### src/rtl/jt900h_prefetch.sv
// JT900H instruction prefetch queue: 16-bit bus fetches ahead of the PC into a
// byte FIFO, exposing the next four bytes to the decoder and owning the PC.
module jt900h_prefetch #(
    parameter int unsigned QBYTES = 8
) (
    input  logic        clk,
    input  logic        rst,
    input  logic        cen,
    input  logic        pc_ld,
    input  logic [23:0] pc_din,
    input  logic [2:0]  cons,
    output logic [23:0] pc,
    output logic [31:0] q_data,
    output logic [3:0]  q_cnt,
    output logic        q_under,
    output logic        bus_req,
    output logic [23:0] bus_addr,
    input  logic        bus_ack,
    input  logic [15:0] bus_din
);

    localparam int unsigned AW = $clog2(QBYTES);

    typedef enum logic [1:0] {IDLE, BUSY, DROP} state_t;

    state_t         state_q, state_d;
    logic [23:0]    pc_q, pc_d;
    logic [23:0]    fa_q, fa_d;
    logic [3:0]     cnt_q, cnt_d;
    logic [AW-1:0]  rd_q, rd_d;
    logic [AW-1:0]  wr_q, wr_d;
    logic [7:0]     mem_q [QBYTES];
    logic [7:0]     mem_d [QBYTES];
    logic           under_q, under_d;
    logic           req_q, req_d;
    logic [23:0]    addr_q, addr_d;

    logic           legal;
    logic [2:0]     pop;
    logic [1:0]     added;

    always_comb begin
        state_d = state_q;
        pc_d    = pc_q;
        fa_d    = fa_q;
        cnt_d   = cnt_q;
        rd_d    = rd_q;
        wr_d    = wr_q;
        mem_d   = mem_q;
        under_d = 1'b0;
        req_d   = req_q;
        addr_d  = addr_q;
        pop     = '0;
        added   = '0;
        legal   = (cons <= 3'd4) && ({1'b0, cons} <= cnt_q);

        if (pc_ld) begin
            // Flush wins over consume/enqueue; an in-flight read must still complete on the bus.
            pc_d  = pc_din;
            fa_d  = pc_din;
            cnt_d = '0;
            rd_d  = '0;
            wr_d  = '0;
            if (state_q != IDLE) begin
                if (bus_ack) begin
                    state_d = IDLE;
                    req_d   = 1'b0;
                end else begin
                    state_d = DROP;
                end
            end
        end else begin
            if (legal) begin
                pop  = cons;
                rd_d = rd_q + AW'(cons);
                pc_d = pc_q + 24'(cons);
            end else begin
                under_d = 1'b1;
            end

            case (state_q)
                IDLE: begin
                    if (32'(cnt_q) + 32'd2 <= QBYTES) begin
                        state_d = BUSY;
                        req_d   = 1'b1;
                        addr_d  = {fa_q[23:1], 1'b0};
                    end
                end
                BUSY: begin
                    if (bus_ack) begin
                        state_d = IDLE;
                        req_d   = 1'b0;
                        if (fa_q[0]) begin
                            mem_d[wr_q] = bus_din[15:8];
                            wr_d        = wr_q + AW'(1);
                            fa_d        = fa_q + 24'd1;
                            added       = 2'd1;
                        end else begin
                            mem_d[wr_q]          = bus_din[7:0];
                            mem_d[wr_q + AW'(1)] = bus_din[15:8];
                            wr_d                 = wr_q + AW'(2);
                            fa_d                 = fa_q + 24'd2;
                            added                = 2'd2;
                        end
                    end
                end
                DROP: begin
                    if (bus_ack) begin
                        state_d = IDLE;
                        req_d   = 1'b0;
                    end
                end
                default: state_d = IDLE;
            endcase

            cnt_d = cnt_q - 4'(pop) + 4'(added);
        end
    end

    always_ff @(posedge clk or posedge rst) begin
        if (rst) begin
            state_q <= IDLE;
            pc_q    <= '0;
            fa_q    <= '0;
            cnt_q   <= '0;
            rd_q    <= '0;
            wr_q    <= '0;
            for (int unsigned i = 0; i < QBYTES; i++) mem_q[i] <= '0;
            under_q <= 1'b0;
            req_q   <= 1'b0;
            addr_q  <= '0;
        end else if (cen) begin
            state_q <= state_d;
            pc_q    <= pc_d;
            fa_q    <= fa_d;
            cnt_q   <= cnt_d;
            rd_q    <= rd_d;
            wr_q    <= wr_d;
            mem_q   <= mem_d;
            under_q <= under_d;
            req_q   <= req_d;
            addr_q  <= addr_d;
        end
    end

    always_comb begin
        q_data = '0;
        for (int unsigned i = 0; i < 4; i++) begin
            if (i < 32'(cnt_q)) q_data[8*i +: 8] = mem_q[rd_q + AW'(i)];
        end
    end

    assign pc       = pc_q;
    assign q_cnt    = cnt_q;
    assign q_under  = under_q;
    assign bus_req  = req_q;
    assign bus_addr = addr_q;

endmodule

### config.mk
export PLATFORM = ihp-sg13g2
export DESIGN_NAME = jt900h_prefetch
export DESIGN_NICKNAME = d
export VERILOG_FILES = /design/src/rtl/jt900h_prefetch.sv
export SDC_FILE = /design/constraint.sdc
export NUM_CORES = 1
export LEC_CHECK = 0
export ABC_AREA = 1
export BUFFER_PORTS_ARGS = -buffer_cell sg13g2_buf_2
export CAP_MARGIN = 20
export CORE_MARGIN = 35
export CORE_UTILIZATION = 59
export CTS_CLUSTER_SIZE = 4
export DETAILED_ROUTE_END_ITERATION = 10
export PLACE_DENSITY = 0.82
export SYNTH_ARGS = -nofsm -noshare
export SYNTH_HDL_FRONTEND = slang
export SYNTH_SLANG_ARGS = --single-unit
### constraint.sdc
create_clock -name clk -period 4.9 [get_ports clk]
set_input_delay 1.225 -clock clk [delete_from_list [all_inputs] [get_ports clk]]
set_output_delay 1.225 -clock clk [all_outputs]
set_load 0.01 [all_outputs]
==> metrics.cfg, run 1 <==
[sta]
drv_fanout=1
maxSlewViolCount=0
fmax_ghz=0.307
finalWorstSetupSlack_ns=1.64
finalHoldViolCount=0
period_share=0.665
tns_ns=0
rsz0062_at_grt=false
period_minus_slack_ns=3.26
setup_viol=0
worst_slew_pin_slew_ns=0.488
skew_ns=0.0107
slew_headroom=0.805

[clock_tree]
cts_setup_buffers=0
cts_hold_buf=0
cts_buffers=49
clk_pin_slew_worst_paths_ns=0.03
insertion_delay_ns=0.37
cts-htree-levels=5
cts_tree=done
root_buffer=buf_8
cts_sinks=149
cts_buffer_depth=3
cts_resized=0

[layout]
seqCellArea_mm2=0.00730
nFillCells=1518
drive_gt1_frac=0.119
multiInputGateArea_mm2=0.00956
insertedDiodeCount=0
final_core_util=0.698
syn_to_final_growth_pct=15.7
fin_nets=1756

[route]
finalWirelength_um=48800
metal3_wirelength_um=22700
drtPass1Iterations=5
drtIter0Drc=823
vias_per_cell=6.64
vias=11398
drc=0
wl_metal2_um=22800
ant_nets=0
avgRoutedWirePerCell_um=28.4
wl_metal4_um=3160

[worst_setup_path]
worstSetupPathType=register to output port
crit_path_start=rd_q[1]
crit_fanout=8
r2r_slack_ns=2.41
crit_required_ns=3.67
r2r_cells=9
cp-end-kind=output port
start_kind=register
timing.rr.start=wr_q[0]
worstPathArrival_ns=2.03
r2r-end=mem_q[30]

[die]
core_area_mm2=0.0308
fp.dieH_um=247
num_rows=46
die_x_um=247
num_tap_cells=0
initial_utilization=0.603
io-pin-count=134
die_area_mm2=0.0612

[global_routing]
antenna_found_initial=0
grt_usage=0.102
grt_pass1_wl_um=73500
overflow=0
grt_max_degree=17
first_global_vias=10680

[power_and_ir_drop]
power_density_mw_per_mm2=262
ir_worst_vdd_v=0.00584
p_leak_nw=709

[synth]
synth_area_mm2=0.0186
syn_inst=1491
syn_nets=1539
avgSynthCellArea_um2=12.5
ys_warn_count=1
ys_ff_latch=149
synth_cell_type_count=33
synth-seq-area-share=0.393

[min_path]
hp-class=register to register
hold_start=bus_addr[1]
whs_endpoint=bus_addr[1]
hold_path_depth=2

[place]
port_buffers=132
dp_hpwl_um=38300
pre_cts_slack_ns=1.41
place_congestion=0.552

[outcome]
violations=fanout limit
status=finished, violations left

[flow_run]
cap_viol_max_count=0

state kept, by name (all words and copies together), names as in the netlist:
| signal | count |
|---|---|
| bus_addr | 23 |
| bus_req | 1 |
| fa_q | 24 |
| mem_q | 64 |
| pc | 24 |
| q_cnt | 4 |
| q_under | 1 |
| rd_q | 3 |
| state_q | 2 |
| wr_q | 3 |
cell type report:
cell class,count,area share
multi-input cells,1080,0.445
clock inverters,11,0.00278
tie cells,1,0.000338
clock buffers,49,0.0700
flip-flops and latches,149,0.339
inverters,149,0.0378
repair buffers,278,0.105
critical path: stages, from the launching register on:
cell and delay [ns]:
dfrbpq_1 0.24, nand2_1 0.09, nor2b_1 0.29, inv_1 0.21, buf_1 0.16, buf_1 0.15
buf_1 0.16, nand2_1 0.06, nand3_1 0.09, a21oi_1 0.09, buf_2 0.12
layer usage:
metal	track usage	up-vias	part of all wire
Metal1	-	5510	-
Metal2	0.245	5297	0.47
Metal3	0.169	581	0.47
Metal4	0.000974	10	0.065
Metal5	0	-	0.0013
per-stage QoR:
| step | cells | hold WS [ns] | cell area, µm² | total power [mW] |
|---|---|---|---|---|
| after floorplan | 1491 | 0.268 | 18600 | 3.47 |
| after global placement | 1657 | 0.279 | 19900 | 4.14 |
| after detailed placement | 1657 | 0.280 | 19900 | 4.20 |
| after CTS | 1717 | 0.289 | 21500 | 5.62 |
| after global routing | 1717 | 0.307 | 21500 | 5.92 |
| final | 1717 | 0.286 | 21500 | 5.64 |
how the worst max path moves through the flow:
stage | to | depth (start not counted) | slack [ns]
final | q_data[9] | 10 | 1.64
after global routing | q_data[9] | 10 | 1.45
after CTS | q_data[21] | 11 | 1.65
after detailed placement | pc[23] | 15 | 1.41
after global placement | pc[23] | 15 | 1.50
after floorplan | bus_addr[10] | 1 | 0.93
cells in the final DEF (no fill, tap or decap):
| cell type | instances |
|---|---|
| nor3_1 | 12 |
| nor2b_1 | 24 |
| nand2_2 | 8 |
| and3_1 | 3 |
| nor3_2 | 3 |
| buf_16 | 16 |
| inv_2 | 1 |
| nand3_1 | 70 |
| a22oi_1 | 55 |
| and2_1 | 18 |
| nor2_1 | 102 |
| buf_8 | 33 |
| mux2_1 | 15 |
| a21o_1 | 14 |
| dfrbpq_1 | 149 |
| a221oi_1 | 9 |
| nand4_1 | 5 |
| nand2b_2 | 1 |
| a21oi_2 | 1 |
| buf_2 | 132 |
| xor2_1 | 3 |
| nand2b_1 | 2 |
| nor2_2 | 10 |
| nor4_1 | 3 |
| inv_1 | 159 |
| o21ai_1 | 242 |
| buf_1 | 146 |
| nand2_1 | 325 |
| xnor2_1 | 17 |
| tielo | 1 |
| nand3b_1 | 1 |
| a21oi_1 | 137 |
cell usage after synthesis:
cell	number	area share
a21o_1	14	0.0096
a21oi_1	137	0.067
a21oi_2	1	0.00078
a221oi_1	9	0.0070
a22oi_1	55	0.032
and2_1	18	0.0088
and3_1	3	0.0021
buf_1	105	0.041
buf_16	1	0.0024
buf_2	1	0.00049
buf_4	4	0.0031
buf_8	1	0.0013
dfrbpq_1	149	0.39
inv_1	148	0.043
inv_2	1	0.00039
mux2_1	15	0.015
nand2_1	325	0.13
nand2_2	8	0.0047
nand2b_1	2	0.00098
nand2b_2	1	0.00078
nand3_1	70	0.034
nand3b_1	1	0.00068
nand4_1	5	0.0029
nor2_1	102	0.040
nor2_2	10	0.0059
nor2b_1	24	0.012
nor3_1	12	0.0059
nor3_2	3	0.0026
nor4_1	3	0.0018
o21ai_1	242	0.12
tielo	1	0.00039
xnor2_1	17	0.013
xor2_1	3	0.0023
power breakdown:
| group | total (mW) | internal (mW) | switching [mW] |
|---|---|---|---|
| clock | 1.40 | 0.974 | 0.428 |
| sequential | 2.33 | 2.15 | 0.179 |
| combinational | 1.91 | 0.684 | 1.22 |
logic make-up (layout without fill, tap and decap cells):
| kind of cell | count (synthesis) | in the layout | share of synthesized area |
|---|---|---|---|
| flip-flops | 149 | 149 | 0.393 |
| XOR/XNOR | 20 | 20 | 0.0156 |
| other | 1 | 1 | 0.000391 |
| buffers and inverters | 261 | 487 | 0.0921 |
| multiplexers | 15 | 15 | 0.0147 |
| AND/OR/NAND/NOR | 587 | 587 | 0.250 |
| AO/OA/AOI/OAI | 458 | 458 | 0.235 |
Power figures use the tool's default switching activity.
==> inputs of run 2 (changes only) <==
--- a/config.mk
+++ b/config.mk
@@ -5,7 +5,7 @@
 export SDC_FILE = /design/constraint.sdc
 export NUM_CORES = 1
 export LEC_CHECK = 0
-export ABC_AREA = 1
+export ABC_AREA = 0
 export BUFFER_PORTS_ARGS = -buffer_cell sg13g2_buf_2
 export CAP_MARGIN = 20
 export CORE_MARGIN = 35
==> constraint.sdc (replaced) <==
create_clock -name clk -period 3.4 [get_ports clk]
set_input_delay 0.85 -clock clk [delete_from_list [all_inputs] [get_ports clk]]
set_output_delay 0.85 -clock clk [all_outputs]
set_load 0.01 [all_outputs]
==> metrics.cfg, run 2 <==
[layout]
drive_gt1_frac=0.151
syn_to_final_growth_pct=16.1
final_common_cell=dfrbpq_1
fin_nets=1363
design_area_mm2=0.0206
insertedDiodeCount=0
largest_register_ff_count=64
fin_cells=1324
regMostFlops=mem_q
final_cell_mix=149 x dfrbpq_1, 134 x buf_2, 128 x buf_1, 119 x nand2_1, 114 x o21ai_1

[global_routing]
grt_max_degree=17
grtUsagemetal4=0.00697
gr-usage-metal2=0.253
overflow=0
antenna_found_initial=0
first_global_vias=9133
metal3_usage=0.154
grt-busiest-layer=Metal2
grt_usage=0.101
grt_pass1_wl_um=68500

[worst_setup_path]
cpPeakStageDelay_ns=0.31
cpMostUsedCell=buf_1
cp-end-kind=output port
worstPathArrival_ns=2.03
worstSetupPathType=register to output port
timing.rr.start=q_cnt[1]
crit_chain=buf_1 > buf_1 > buf_1 > buf_1 > mux4_1 > nand2_1 > a21oi_1 > buf_2
crit_fanout=8
path_buf_inv=5
crit_path_start=rd_q[1]
critPathTopFamily=buffers and inverters
slowest_stage=buf_1
start_kind=register
crit_required_ns=2.55

[die]
die_area_mm2=0.0592
initial_utilization=0.603
die_x_um=243
num_rows=45
num_tap_cells=0
io-pin-count=134
core_area_mm2=0.0294
fp.dieH_um=243

[clock_tree]
clk_pin_slew_worst_paths_ns=0.03
cts_buffers=49
root_buffer=buf_8
cts_resized=0
cts_hold_buf=0
cts_buffer_depth=3
cts_sinks=149
cts-htree-levels=5
cts_setup_buffers=0
cts_tree=done
insertion_delay_ns=0.38

[sta]
drv_fanout=1
fmax_ghz=0.347
worst_slew_pin_slew_ns=0.642
tns_ns=0
period_share=0.848
rsz0062_at_grt=false
setup_viol=0
skew_ns=0.0112
slew_headroom=0.744
maxSlewViolCount=0
finalWorstSetupSlack_ns=0.515
finalHoldViolCount=0
period_minus_slack_ns=2.88

[outcome]
violations=fanout limit
status=finished, violations left

[route]
drtPass1Iterations=5
drc=0
vias=9617
vias_per_cell=7.26
finalWirelength_um=45700
avgRoutedWirePerCell_um=34.5
drtIter0Drc=748
ant_nets=0

[synth]
post-synth-top-area-cell=dfrbpq_1
avgSynthCellArea_um2=16.1
ys.flop_type=dfrbpq_1
synth_area_leaders=dfrbpq_1 41%, mux4_1 11%, o21ai_1 5.8%
ys_warn_count=1
syn_nets=1148
synthTopCellsByCount=149 x dfrbpq_1, 119 x nand2_1, 114 x o21ai_1
synth_area_mm2=0.0177
ys_ff_latch=149
synth_top_area_frac=0.412
syn_inst=1100
synth-seq-area-share=0.412
yosysMostFrequentCell=dfrbpq_1
synth_cell_type_count=37

[min_path]
hp-class=register to register
hold_start=bus_addr[12]

[place]
pre_cts_slack_ns=0.773
post_dp_cell_area_mm2=0.0190
dp_hpwl_um=34800
port_buffers=132
place_congestion=0.536
dp_cells=1264

[power_and_ir_drop]
p_leak_nw=697
ir_worst_vdd_v=0.00813
power_density_mw_per_mm2=341
power.total_mw=7.01

[flow_run]
cap_viol_max_count=0

## run 2: changes by cell type in the layout (fill, tap and decap cells not counted), moves of 31 or more
cell and change:
nand2_1 -206, o21ai_1 -128, inv_1 -115, mux4_1 +51
nand3_1 -42, nand2b_1 +39, a21oi_1 -34, mux2_1 +31
## run 2: layout make-up
cell class,instances,area [µm²]
multi-input combinational,818,9360
fill,1318,8830
sequential,149,7300
timing repair buffer,262,2140
clock buffer,49,1500
inverter,34,187
clock inverter,11,59.9
tie,1,7.26
## run 2: where the power goes
part           internal [mW]  total, mW  switching (mW)
logic                  0.904       1.85           0.949
clock network           1.40       2.05           0.650
registers               2.85       3.10           0.251
total                   5.16       7.01            1.85
## run 2: logic make-up (layout without fill, tap and decap cells)
family,count (synthesis),count (layout),share of synthesized area
flops,149,149,0.412
simple gates,404,404,0.194
xor+xnor,10,10,0.00820
compound gates,307,307,0.170
other cells,1,1,0.000410
mux,97,97,0.157
buf+inv,132,356,0.0587
## run 2: worst min-delay path, stage by stage, from the launching register on
cell,delay [ns]
dfrbpq_1,0.18
nand2_1,0.04
o21ai_1,0.04
## run 2: path summary, 6_finish.rpt
path	endpoint	slack (ns)	cells past startpoint
worst max-delay path	q_data[12]	0.52	8
worst min-delay path	bus_addr[12]	0.29	2
worst max register to register	pc[19]	1.46	9
worst min register to register	bus_addr[12]	0.29	2
max in group asynchronous	mem_q[12]	1.68	6
min in group asynchronous	pc[6]	0.93	3
## run 2: per-layer routing
layer	part of all wire	wire, µm	up-vias
Metal4	0.078	3560	7
Metal3	0.43	19900	535
Metal2	0.49	22300	4518
Metal1	-	-	4557
Metal5	0.00057	26	-
## run 2: stage by stage
stage	util	hold slack (ns)
after floorplan	-	0.271
after global placement	0.646	0.272
after detailed placement	0.646	0.277
after CTS	0.700	0.284
after global routing	0.700	0.304
final	0.700	0.285
